==> config.mk <==
export PLATFORM = asap7
export DESIGN_NAME = hazard_ctrl
export DESIGN_NICKNAME = d
export VERILOG_FILES = /design/src/rtl/hazard_pkg.sv /design/src/rtl/hazard_ctrl_mem_wait_timer.sv /design/src/rtl/hazard_ctrl.sv
export SDC_FILE = /design/constraint.sdc
export NUM_CORES = 1
export LEC_CHECK = 0
export ABC_AREA = 1
export BUFFER_PORTS_ARGS = -buffer_cell BUFx4_ASAP7_75t_R
export CELL_PAD_IN_SITES_DETAIL_PLACEMENT = 2
export CELL_PAD_IN_SITES_GLOBAL_PLACEMENT = 2
export CORE_ASPECT_RATIO = 1.4
export CORE_MARGIN = 1
export CORE_UTILIZATION = 18
export CORNER = WC
export CTS_BUF_LIST = BUFx4_ASAP7_75t_R
export CTS_CLUSTER_SIZE = 30
export DETAILED_ROUTE_END_ITERATION = 7
export GPL_ROUTABILITY_DRIVEN = 1
export GPL_TIMING_DRIVEN = 0
export PLACE_DENSITY = 0.88
export SYNTH_ARGS = -nofsm -noshare
export SYNTH_HDL_FRONTEND = slang
export SYNTH_SLANG_ARGS = --single-unit
==> constraint.sdc <==
# times in ps, capacitances in fF
create_clock -name clk -period 394 [get_ports clk]
set_input_delay 0 -clock clk [delete_from_list [all_inputs] [get_ports clk]]
set_output_delay 0 -clock clk [all_outputs]
set_load 3 [all_outputs]
==> src/rtl/hazard_pkg.sv <==
// Shared types and constants for the pipeline hazard controller.
package hazard_pkg;

  typedef enum logic [0:0] {
    RUN      = 1'b0,
    MEM_WAIT = 1'b1
  } state_t;

  localparam int REG_ADDR_W = 5;
  localparam logic [REG_ADDR_W-1:0] ZERO_REG = 5'd0;

  // True when an ID source operand depends on the destination of an in-flight load.
  function automatic logic src_match(
    input logic                  uses,
    input logic [REG_ADDR_W-1:0] src,
    input logic [REG_ADDR_W-1:0] dst
  );
    return uses && (src == dst);
  endfunction

endpackage

==> src/rtl/hazard_ctrl_mem_wait_timer.sv <==
// Down-counter that paces a multi-cycle SRAM access; loads MEM_WAIT_CYCLES-2 and flags zero.
module mem_wait_timer #(
  parameter int MEM_WAIT_CYCLES = 3,
  parameter int CNT_W           = 2
) (
  input  logic             clk,
  input  logic             rst,
  input  logic             load,
  input  logic             dec,
  output logic [CNT_W-1:0] cnt,
  output logic             zero
);

  localparam int LOAD_INT = (MEM_WAIT_CYCLES >= 2) ? (MEM_WAIT_CYCLES - 2) : 0;
  localparam logic [CNT_W-1:0] LOAD_VAL = CNT_W'(LOAD_INT);

  always_ff @(posedge clk or posedge rst) begin
    if (rst) begin
      cnt <= '0;
    end else if (load) begin
      cnt <= LOAD_VAL;
    end else if (dec && (cnt != '0)) begin
      cnt <= cnt - 1'b1;
    end
  end

  assign zero = (cnt == '0);

endmodule

==> src/rtl/hazard_ctrl.sv <==
// Pipeline sequencing controller: load-use bubbles, multi-cycle SRAM stalls, branch flushes.
// Optional perf counters are built only when HAZARD_PERF_EN is defined.
module hazard_ctrl
  import hazard_pkg::*;
#(
  parameter int MEM_WAIT_CYCLES = 3,
  parameter int CNT_W           = 2,
  parameter int PERF_W          = 32
) (
  input  logic              clk,
  input  logic              rst,
  input  logic [4:0]        id_rs,
  input  logic [4:0]        id_rt,
  input  logic              id_uses_rs,
  input  logic              id_uses_rt,
  input  logic              ex_mem_read,
  input  logic [4:0]        ex_write_reg,
  input  logic              branch_taken,
  input  logic              mem_req,
  output logic              stall_pc,
  output logic              stall_ifid,
  output logic              stall_idex,
  output logic              stall_exmem,
  output logic              flush_ifid,
  output logic              flush_idex,
  output logic              mem_done,
  output logic [PERF_W-1:0] stall_cycles,
  output logic [PERF_W-1:0] flush_count
);

  localparam bit SINGLE_CYCLE = (MEM_WAIT_CYCLES == 1);

  state_t     state, nxt_state;
  logic       branch_pend, nxt_pend;
  logic       tmr_load, tmr_dec, tmr_zero;
  logic [CNT_W-1:0] tmr_cnt;
  logic       load_use;

  logic s_pc, s_ifid, s_idex, s_exmem, f_ifid, f_idex, m_done;

  mem_wait_timer #(
    .MEM_WAIT_CYCLES(MEM_WAIT_CYCLES),
    .CNT_W          (CNT_W)
  ) u_timer (
    .clk (clk),
    .rst (rst),
    .load(tmr_load),
    .dec (tmr_dec),
    .cnt (tmr_cnt),
    .zero(tmr_zero)
  );

  assign load_use = ex_mem_read && (ex_write_reg != ZERO_REG) &&
                    (src_match(id_uses_rs, id_rs, ex_write_reg) ||
                     src_match(id_uses_rt, id_rt, ex_write_reg));

  // mem_req is a level held for the whole access; mem_done pulses on the single
  // cycle the access finishes, and a mem_req still high on that cycle is ignored.
  always_comb begin
    s_pc      = 1'b0;
    s_ifid    = 1'b0;
    s_idex    = 1'b0;
    s_exmem   = 1'b0;
    f_ifid    = 1'b0;
    f_idex    = 1'b0;
    m_done    = 1'b0;
    nxt_state = state;
    nxt_pend  = branch_pend;
    tmr_load  = 1'b0;
    tmr_dec   = 1'b0;
    case (state)
      RUN: begin
        if (mem_req && !SINGLE_CYCLE) begin
          {s_pc, s_ifid, s_idex, s_exmem} = 4'b1111;
          tmr_load  = 1'b1;
          nxt_state = MEM_WAIT;
          if (branch_taken) nxt_pend = 1'b1;
        end else begin
          m_done = mem_req;
          if (branch_taken) begin
            f_ifid = 1'b1;
            f_idex = 1'b1;
          end else if (load_use) begin
            s_pc   = 1'b1;
            s_ifid = 1'b1;
            f_idex = 1'b1;
          end
        end
      end
      MEM_WAIT: begin
        if (!tmr_zero) begin
          {s_pc, s_ifid, s_idex, s_exmem} = 4'b1111;
          tmr_dec = 1'b1;
          if (branch_taken) nxt_pend = 1'b1;
        end else begin
          // Release: the held EX branch (or one recorded earlier) flushes now.
          m_done    = 1'b1;
          nxt_state = RUN;
          nxt_pend  = 1'b0;
          if (branch_pend || branch_taken) begin
            f_ifid = 1'b1;
            f_idex = 1'b1;
          end else if (load_use) begin
            s_pc   = 1'b1;
            s_ifid = 1'b1;
            f_idex = 1'b1;
          end
        end
      end
      default: nxt_state = RUN;
    endcase
  end

  always_ff @(posedge clk or posedge rst) begin
    if (rst) begin
      state       <= RUN;
      branch_pend <= 1'b0;
    end else begin
      state       <= nxt_state;
      branch_pend <= nxt_pend;
    end
  end

  assign stall_pc    = s_pc    && !rst;
  assign stall_ifid  = s_ifid  && !rst;
  assign stall_idex  = s_idex  && !rst;
  assign stall_exmem = s_exmem && !rst;
  assign flush_ifid  = f_ifid  && !rst;
  assign flush_idex  = f_idex  && !rst;
  assign mem_done    = m_done  && !rst;

`ifdef HAZARD_PERF_EN
  // Every IF/ID flush originates from a taken branch, so it doubles as the flush event.
  always_ff @(posedge clk or posedge rst) begin
    if (rst) begin
      stall_cycles <= '0;
      flush_count  <= '0;
    end else begin
      if (stall_pc)   stall_cycles <= stall_cycles + 1'b1;
      if (flush_ifid) flush_count  <= flush_count + 1'b1;
    end
  end
`else
  assign stall_cycles = '0;
  assign flush_count  = '0;
`endif

endmodule

; ---- Word-level counts from Yosys, hierarchy flattened
; Cells that the tools add are included.
[classes]
n_reduce_logical = 17
muxes = 29
n_eq_ne = 3
addsub = 1
bitwise = 1
[op_table]
columns = operator, count
row1 = 2-to-1 mux 1 bit, 21
row2 = case mux 1 bit (2 select lines), 6
row3 = equality test 5 bit, 2
row4 = logical AND 1 bit, 10
row5 = nonzero test 5 bit, 1
row6 = 2-to-1 mux 2 bit, 2
row7 = nonzero test 2 bit, 2
row8 = zero test 2 bit, 1
row9 = logical OR 1 bit, 2
row10 = "inequality test 2 bit, second input constant", 1
row11 = "subtractor 2 x 1 -> 2 bit, second input constant", 1
row12 = zero test 1 bit, 1
row13 = inverter 1 bit, 1
[word_totals]
word_cells = 54
out_inout_bits = 71
input_bits = 22
register_bits = 4

; ---- Depth between registers and ports, before layout
; Gate-level depths: netlist of run 1.
[depth]
word_depth = 9
mapped_depth = 7
mapped_depth_nobuf = 6

; ---- By module
; From an unflattened synthesis of run 1, not the netlist that was laid out.
[hier_totals]
hier_cells = 132
area_unflattened_um2 = 12.772
[modules_own_cells]
columns = module, cells_each, instances, seq_area_each_um2, area_each_um2
row1 = hazard_ctrl, 120, 1, 0.758, 11.052
row2 = mem_wait_timer, 12, 1, 0.758, 1.720

; ---- Worst setup path after synthesis of run 1
; Ideal clock, no wire load.
[synth_timing]
kind = register -> output
from = register u_timer.cnt[0]
to = output port stall_pc
t_arrival_ps = 335.3
path_buffers = 1
required_time_ps = 394.0
setup_slack_ps = 58.7
stages_incl_launch_ff = 7
cell_sequence = DFFASRHQNx1 AND3x4 AO21x1 NAND2x1 AND2x2 OA21x2 BUFx2
[synth_between]
elab_chain_cells = 4
[synth_lines]
columns = element, line
row1 = "start, declared", hazard_ctrl_mem_wait_timer.sv:10  ; output logic [CNT_W-1:0] cnt,
row2 = "start signal, assigned", hazard_ctrl_mem_wait_timer.sv:23  ; cnt <= cnt - 1'b1;
row3 = zero test 2 bit, hazard_ctrl_mem_wait_timer.sv:27  ; assign zero = (cnt == '0);
row4 = 2-to-1 mux 1 bit, --
row5 = case mux 1 bit (2 select lines), --
row6 = logical AND 1 bit, --
row7 = "end, declared", hazard_ctrl.sv:20  ; output logic stall_pc,
; Every way passes these cells.

; ---- Worst setup path after layout of run 1
[layout_timing]
from = register state
to = output port stall_pc
[layout_between]
elab_chain_cells = 3
[layout_lines]
columns = element, line
row1 = "start, declared", hazard_ctrl.sv:33  ; state_t state, nxt_state;
row2 = "start signal, assigned", hazard_ctrl.sv:119  ; state <= nxt_state;
row3 = inverter 1 bit, --
row4 = case mux 1 bit (2 select lines) (*), hazard_ctrl.sv:71  ; case (state)
row5 = logical AND 1 bit (*), hazard_ctrl.sv:124  ; assign stall_pc = s_pc && !rst;
; Every way passes the cells marked *; elsewhere a longest branch is shown, timed or not.

==> results.tsv, run 1 <==
stage	metric	value	unit
clock_network	cts_buffer_depth	2	
critical_path	worst_setup_path_start_kind	register	
sta	report.final.slew_viol_count	0	
floorplanning	start_util	0.1830	
critical_path	r2r_slack	69	ps
critical_path	reg2reg_depth	6	
route	antenna_left	0	
hold_path	hp-class	primary input to async pin	
synth	seq_area_frac_synth	0.1289	
synth	syn-instance-count	123	
floorplanning	die_h	11.57	µm
critical_path	reg2reg_from	state$_DFF_PP0_	
synth	synthDistinctLibCells	20	
sta	max_slew_margin	0.7207	
clock_network	cts_tree	done	
floorplanning	die_area	102.2	µm²
floorplanning	row_count	35	
critical_path	crit_end	stall_pc	
floorplanning	core_area	64.30	µm²
route	detail_route.iter0.violations	3	
layout	drive_above_1_share	0.5652	
critical_path	path_class	register to output port	
critical_path	crit_required	394	ps
sta	tightest_slew	89.37	ps
grt	grt_pass1_vias	1208	
layout	final_util	0.3236	
place	io_buffers	28	
place	hpwl	333.5	µm
critical_path	crit_start	state$_DFF_PP0_	
clock_network	clock_latency	62	ps
floorplanning	fp.dieW	8.833	µm
floorplanning	ioPinCount	93	
route	drt-total-wl	357	µm
run_status	status	complete, no violations	
clock_network	cts_buffers	3	
sta	hold_violations	0	
layout	design_area	20.81	µm²
critical_path	endpoint_kind	output port	
layout	stdcell_count	300	
power	p_leak	286.7	nW
route	vias	1075	
sta	finalSetupViolations	0	
layout	diodes	0	
layout	layout_common_cells	75 x BUFx2, 64 x TIELOx1, 30 x BUFx4	
power	ir_worst_vdd	1.113	mV
synth	syn_area	11.77	µm²
sta	fin_skew	0.9180	ps
synth	synth_area_per_cell	0.09566	µm²
route	detail_route.first_pass.iterations	2	
clock_network	htreeDepth	1	
route	vias_per_cell	3.583	
place	dp_slack	35.50	ps
route	wl_per_cell	1.190	µm
layout	finalNetCount	254	
grt	track_usage	0.04373	
clock_network	cts.sinks	4	
critical_path	r2r-end	branch_pend$_DFFE_PP0P_	
grt	grt_max_degree	9	
clock_network	cts_root_buf	BUFx4	
critical_path	critPathArrivalTime	392	ps
grt	overflow	0	
flow_run	maxCapViolCount	0	
place	placed_cells	287	
place	globalplace.congestion	0.5477	
sta	fin_crit_sh	0.9960	
synth	yosysWarnings	1	
synth	ys_ff_latch	4	
grt	grt_pass1_wl	564	µm
place	dpl-instance-area	19.55	µm²
layout	area_growth	76.83	%
layout	layout_commonest_cell	BUFx2	
sta	rsz0062_at_grt	true	
critical_path	crit_fanout	2	
clock_network	cts.clk_slew.worst_paths	15	ps
route	drc	0	
sta	clock.fmax	2548	MHz
power	power.density	5888	nW/µm²
sta	setup_ws	1.579	ps
sta	period_minus_slack	392.4	ps
## how the worst min path moves through the flow
| stage | slack [ps] | start | endpoint |
|---|---|---|---|
| 2_1_floorplan | -8 | rst | branch_pend$_DFFE_PP0P_ |
| 6_report | 26 | rst | state$_DFF_PP0_ |
| 3_5_place_dp | 40 | rst | branch_pend$_DFFE_PP0P_ |
| 3_3_place_gp | 40 | rst | state$_DFF_PP0_ |
| 5_1_grt | 29 | rst | branch_pend$_DFFE_PP0P_ |
| 4_1_cts | 23 | rst | branch_pend$_DFFE_PP0P_ |
## metrics by stage
stage               power, mW  hold WS, ps  setup TNS, ps
finish                 0.1225        25.96              0
global route           0.1285        29.27         -25.52
CTS                    0.1171        23.45         -2.403
detailed placement    0.09385        39.94              0
global placement      0.09313        40.16              0
floorplan             0.07530       -7.800              0
## critical path: stages (launching register included)
cell,delay (ps)
DFFASRHQNx1,92
INVx2,25
AND3x4,41
AO21x1,36
NAND2x1,20
AND2x2,32
OA21x2,33
BUFx3,26
BUFx6f,24
## what timing repair did
item	in CTS	in global routing
pin swaps	1	2
endpoints found under the hold margin	5	0
resized for setup	3	3
setup endpoints to repair	2	4
hold buffers	3	0
setup buffers	4	3
## routing by layer
metal / routed length (µm) / track usage
M7: 0 / 0
M6: 0 / 0
M5: 22 / 0.01357
M4: 69 / 0.04545
M3: 161 / 0.09198
M2: 103 / 0.06388
## final cells by class
cell class,instances,area [µm²]
inverters,9,0.4082
fillers,452,43.49
plain buffers,67,4.899
well taps,70,2.041
tie cells,68,2.974
clock buffers,3,0.3062
flip-flops and latches,4,1.516
repair buffers,38,3.674
multi-input cells,41,4.986
## power by group
group	leakage [nW]	switching [mW]	internal [mW]
clock	4.95	0.00360	0.0106
combinational	273	0.0441	0.0475
sequential	9.25	0.00212	0.0143
total	287	0.0498	0.0724
## cells by family after synthesis
kind of cell    after synthesis  share of synthesized area
flops                         4                     0.1289
compound gates                9                    0.08550
buf+inv                      76                     0.4498
simple gates                 22                     0.1921
other cells                   2                   0.007435
xor+xnor                     10                     0.1363
## synth_stat cells
library cell   n  area (µm²)
AND2x2         5      0.4374
AND3x4         1      0.2041
AO21x1         2      0.1750
AOI21x1        1      0.1166
BUFx2         67       4.884
DFFASRHQNx1    4       1.516
INVx1          8      0.3499
INVx2          1     0.05832
NAND2x1        2      0.1750
NAND3x1        2      0.3208
NOR2x1        10      0.8748
NOR3x1         1      0.1604
OA211x2        1      0.1166
OA21x2         1      0.1021
OAI21x1        3      0.3499
OAI22x1        1      0.1458
OR2x2          1     0.08748
TIEHIx1        1     0.04374
TIELOx1        1     0.04374
XOR2x2        10       1.604
## flip-flops by register name (all words and copies together) (netlist names)
register and flops:
state 1, branch_pend 1, u_timer.cnt 2
No activity file was read; power rests on OpenSTA's default activity.
==> inputs of run 2 (changes only) <==
CORE_UTILIZATION = 20   (was 18)
CTS_CLUSTER_SIZE = 24   (was 30)
PLACE_DENSITY = 0.95   (was 0.88)
clock period = 485 ps   (was 394 ps; I/O delays follow)
==> results.tsv, run 2 (synthesis gave the netlist of run 1 again) <==
stage	metric	value	unit
run_status	status	complete, no violations	
clock_network	cts_buffers	3	
route	drc	0	
sta	tns	0	ps
critical_path	critPathArrivalTime	428	ps
place	globalplace.congestion	0.5352	
critical_path	crit_family	simple AND/OR/NAND/NOR gates	
power	p_leak	273.0	nW
sta	hold_violations	0	
hold_path	hp-class	primary input to register	
layout	drive_above_1_share	0.5405	
flow_run	maxCapViolCount	0	
clock_network	htreeDepth	1	
grt	overflow	0	
sta	period_minus_slack	427.6	ps
critical_path	crit_chain	AND3x4, AO21x1, NAND2x1, AND2x2, OA21x2, BUFx2, BUFx4	
floorplanning	ioPinCount	93	
layout	layout_commonest_cell	BUFx2	
floorplanning	row_count	33	
layout	reg_top3	u_timer.cnt x2, branch_pend x1, state x1	
critical_path	endpoint_kind	output port	
layout	layout_common_cells	69 x BUFx2, 64 x TIELOx1, 31 x BUFx4	
clock_network	cts.sinks	4	
clock_network	cts_buffer_depth	2	
grt	track_usage	0.04527	
grt	grt_pass1_wl	528	µm
place	hpwl	331.8	µm
route	wl_m4	67	µm
route	detail_route.iter0.violations	0	
route	vias	1054	
power	ir_worst_vdd	0.7279	mV
critical_path	worst_setup_path_start_kind	register	
critical_path	crit_fanout	5	
critical_path	path_class	register to output port	
place	dpl-instance-area	19.44	µm²
floorplanning	core_area	57.26	µm²
floorplanning	start_util	0.2055	
sta	clock.fmax	2339	MHz
critical_path	crit_start	u_timer.cnt[0]$_DFFE_PP0P_	
critical_path	crit_path_max_incr_delay	110	ps
sta	fin_crit_sh	0.8816	
route	m2Wirelength	88	µm
grt	grt_pass1_vias	1164	
critical_path	crit_required	485	ps
clock_network	cts_tree	done	
route	top_layer_used	M5	
critical_path	critPathSlowestCell	DFFASRHQNx1	
sta	hold_ws	10.15	ps
layout	regMostFlops	u_timer.cnt	
sta	max_slew_margin	0.7273	
clock_network	cts_root_buf	BUFx4	
critical_path	path_buf_inv	2	
sta	report.final.slew_viol_count	0	
layout	diodes	0	
layout	finalNetCount	246	
clock_network	cts_resized	0	
sta	fin_skew	1.068	ps
route	detail_route.first_pass.iterations	1	
route	wl_per_cell	1.174	µm
layout	design_area	19.89	µm²
layout	largest_reg_flops	2	
critical_path	reg2reg_from	state$_DFF_PP0_	
clock_network	clock_latency	62	ps
sta	tightest_slew	87.26	ps
sta	rsz0062_at_grt	false	
layout	area_growth	69.02	%
grt	grt_max_degree	9	
route	wl_m3	152	µm
floorplanning	die_area	93.94	µm²
hold_path	hp-start	mem_req	
route	antenna_left	0	
sta	finalSetupViolations	0	
floorplanning	fp.dieW	8.482	µm
power	power.density	4439	nW/µm²
route	vias_per_cell	3.660	
floorplanning	die_h	11.08	µm
route	drt-total-wl	338	µm
place	io_buffers	28	
layout	final_util	0.3473	
clock_network	cts.clk_slew.worst_paths	15	ps
[run 2: cell types whose count changed in the layout (fill, tap and decap cells not counted)]
cell	change
BUFx2	-6
BUFx3	-1
BUFx4	+1
BUFx4f	-1
BUFx6f	-1
NOR2x1	+2
NOR2x2	-2
[run 2: worst paths after layout]
kind | to | slack [ps] | cells after the start
setup / recovery | stall_pc | 57 | 7
min in group asynchronous | state$_DFF_PP0_ | 24 | 4
hold / removal | state$_DFF_PP0_ | 10 | 3
max in group asynchronous | branch_pend$_DFFE_PP0P_ | 438 | 4
setup reg to reg | branch_pend$_DFFE_PP0P_ | 184 | 5
hold reg to reg | u_timer.cnt[0]$_DFFE_PP0P_ | 100 | 1
[run 2: timing repair]
item,in CTS,in global routing
endpoints found under the setup margin,0,0
endpoints found under the hold margin,4,0
hold buffers,2,0
setup buffers,0,0
[run 2: worst register-to-register path, delay by kind of cell, from the launching register on]
family	cells	stage delay [ps]
simple gates	1	31
compound gates	1	47
flops	1	104
buf+inv	3	89
[run 2: metrics by stage]
step           cells  setup WS, ps  power (mW)
2_1_floorplan    189         149.7     0.06121
3_3_place_gp     283         129.9     0.07577
3_5_place_dp     283         125.2     0.07636
4_1_cts          288         56.75     0.08828
5_1_grt          288         46.16     0.09217
6_report         288         57.41     0.08827
[run 2: layout make-up]
type,count,area (µm²)
tap,66,1.925
multi-input combinational,41,4.870
inverter,9,0.4082
tie,68,2.974
timing repair buffer,30,3.003
buffer,67,4.884
fill,418,37.37
sequential,4,1.516
clock buffer,3,0.3062
[run 2: metal layers]
| metal | vias to the layer above | track usage |
|---|---|---|
| M2 | 470 | 0.06066 |
| M5 | 0 | 0.02262 |
| M3 | 110 | 0.09360 |
| M4 | 38 | 0.04670 |
| M6 | 0 | 0 |
| M7 | - | 0 |
| M1 | 436 | - |
[run 2: power breakdown]
group	switching (mW)	leakage [nW]	internal, mW
Clock	0.00279	4.95	0.00859
Sequential	0.00268	9.25	0.0116
Combinational	0.0314	259	0.0309
==> inputs of run 3 (changes only) <==
ABC_AREA = default   (was 1)
CORE_UTILIZATION = 19   (was 20)
==> results.tsv, run 3 <==
stage	metric	value	unit
synth	synth_top_cell_area_share	0.4394	
synth	syn_area	10.95	µm²
sta	report.final.slew_viol_count	0	
route	vias_per_cell	3.759	
floorplanning	fp.dieW	8.415	µm
power	power.density	4421	nW/µm²
sta	tns	0	ps
place	io_buffers	28	
route	detail_route.first_pass.iterations	1	
place	hpwl	322.9	µm
synth	synth.largest_area_cell	BUFx2	
clock_network	cts_buffers	3	
critical_path	r2r_slack	219	ps
sta	rsz0062_at_grt	false	
run_status	status	complete, no violations	
route	wl_per_cell	1.201	µm
synth	post-synth-top-count-cell	BUFx2	
layout	layout_common_cells	69 x BUFx2, 64 x TIELOx1, 31 x BUFx4	
sta	clock.fmax	2209	MHz
grt	track_usage	0.04461	
synth	synthFlopType	DFFASRHQNx1	
layout	largest_reg_flops	2	
synth	ys_top_cells_by_area	BUFx2 44%, DFFASRHQNx1 14%, XNOR2x2 12%	
grt	grt_pass1_vias	1130	
sta	fin_crit_sh	0.9335	
clock_network	cts_tree	done	
floorplanning	core_area	55.05	µm²
clock_network	clock_latency	62	ps
power	ir_worst_vdd	0.6058	mV
place	dpl-instance-area	18.56	µm²
layout	reg_top3	u_timer.cnt x2, branch_pend x1, state x1	
synth	synth_area_per_cell	0.09605	µm²
clock_network	cts_root_buf	BUFx4	
critical_path	crit_chain	INVx1, AND3x2, OA21x2, AOI21x1, OA211x2, BUFx6f, BUFx2, BUFx4	
floorplanning	die_area	92.41	µm²
floorplanning	die_h	10.98	µm
layout	finalNetCount	238	
sta	setup_ws	32.24	ps
layout	layout_commonest_cell	BUFx2	
synth	async_flop_share	1.000	
layout	fill_cells	394	
synth	synth_commonest_cells	66 x BUFx2, 8 x XNOR2x2, 5 x INVx1	
grt	grt_pass1_wl	513	µm
sta	fin_skew	0.9743	ps
clock_network	cts.sinks	4	
route	drt-total-wl	334	µm
floorplanning	ioPinCount	93	
critical_path	worst_setup_path_start_kind	register	
layout	diodes	0	
synth	yosysWarnings	1	
layout	drive_above_1_share	0.5701	
sta	tightest_slew	67.60	ps
clock_network	cts_buffer_depth	2	
sta	max_slew_margin	0.7888	
sta	finalSetupViolations	0	
critical_path	critPathArrivalTime	453	ps
critical_path	critPathSlowestCell	DFFASRHQNx1	
flow_run	maxCapViolCount	0	
hold_path	hp-class	primary input to register	
critical_path	crit_required	485	ps
critical_path	path_class	register to output port	
synth	seq_area_frac_synth	0.1385	
critical_path	endpoint_kind	output port	
clock_network	cts.clk_slew.worst_paths	15	ps
grt	grt_max_degree	8	
critical_path	crit_fanout	4	
route	vias	1045	
sta	period_minus_slack	452.8	ps
sta	hold_violations	0	
power	p_leak	272.2	nW
synth	ys_ff_latch	4	
route	drc	0	
route	antenna_left	0	
synth	synthDistinctLibCells	22	
route	detail_route.iter0.violations	0	
layout	design_area	19.09	µm²
layout	area_growth	74.29	%
critical_path	crit_family	buffers and inverters	
clock_network	cts_resized	0	
place	dp_slack	80.41	ps
grt	overflow	0	
floorplanning	start_util	0.1989	
floorplanning	row_count	32	
critical_path	crit_path_max_incr_delay	91	ps
critical_path	path_buf_inv	4	
clock_network	htreeDepth	1	
power	finalPower	84.38	µW
synth	syn-instance-count	114	
layout	regMostFlops	u_timer.cnt	
place	globalplace.congestion	0.5255	
-- run 3: changes by cell type after synthesis, sizes merged, moves of 2 or more --
cell,change
INV,-3
XNOR2,+10
NAND3,-2
XOR2,-10
AND4,+2
OA21,+3
AND3,+2
OAI21,-3
NOR2,-5
-- run 3: what timing repair did --
action | CTS | global route
setup endpoints to repair | 0 | 1
endpoints found under the hold margin | 4 | 0
setup buffers | 0 | 1
hold buffers | 2 | 0
-- run 3: worst min-delay path, delay by kind of cell --
| kind | cells | cell delay [ps] |
|---|---|---|
| buffers and inverters | 2 | 50 |
| AND/OR/NAND/NOR | 1 | 12 |
| AO/OA/AOI/OAI | 1 | 30 |
-- run 3: cell type report --
| class | count | area [µm²] | area share |
|---|---|---|---|
| Buffer | 67 | 4.957 | 0.2597 |
| Clock buffer | 3 | 0.3062 | 0.01604 |
| Inverter | 6 | 0.2770 | 0.01451 |
| Multi-Input combinational cell | 35 | 4.112 | 0.2154 |
| Sequential cell | 4 | 1.516 | 0.07945 |
| Tap cell | 64 | 1.866 | 0.09778 |
| Tie cell | 68 | 2.974 | 0.1558 |
| Timing Repair Buffer | 31 | 3.076 | 0.1612 |
-- run 3: metrics by stage --
step / hold WS [ps] / util / cells
final: 9.393 / 0.3467 / 278
after global placement: 26.95 / 0.3371 / 272
after floorplan: -17.94 / - / 180
after global routing: 11.66 / 0.3467 / 278
after detailed placement: 27.24 / 0.3371 / 272
after CTS: 10.77 / 0.3453 / 277
-- run 3: kinds of logic after synthesis --
logic type / Yosys count / synth area share
xor+xnor: 10 / 0.1491
buf+inv: 73 / 0.4780
compound gates: 9 / 0.08522
simple gates: 16 / 0.1411
flops: 4 / 0.1385
other cells: 2 / 0.007989
-- run 3: report_power, final --
part / internal, mW / switching [mW]
combinational: 0.0298 / 0.0294
clock: 0.00859 / 0.00273
sequential: 0.0112 / 0.00237
total: 0.0496 / 0.0345
-- run 3: path summary, 6_finish.rpt --
path                                            startpoint                          to  cells after the start
worst min register to register  u_timer.cnt[1]$_DFFE_PP0P_  u_timer.cnt[1]$_DFFE_PP0P_                      2
worst max register to register             state$_DFF_PP0_     branch_pend$_DFFE_PP0P_                      4
worst max-delay path                       state$_DFF_PP0_                    stall_pc                      8
max in group asynchronous                              rst  u_timer.cnt[1]$_DFFE_PP0P_                      4
worst min-delay path                          branch_taken     branch_pend$_DFFE_PP0P_                      4
min in group asynchronous                              rst     branch_pend$_DFFE_PP0P_                      4
-- run 3: layer usage --
layer	part of all wire	vias to the layer above	GRT usage	wire length, µm
M2	0.25	471	0.05972	85
M7	0	-	0	0
M4	0.19	45	0.03913	63
M5	0.081	0	0.02687	27
M1	-	417	-	-
M3	0.47	112	0.09371	156
M6	0	0	0	0
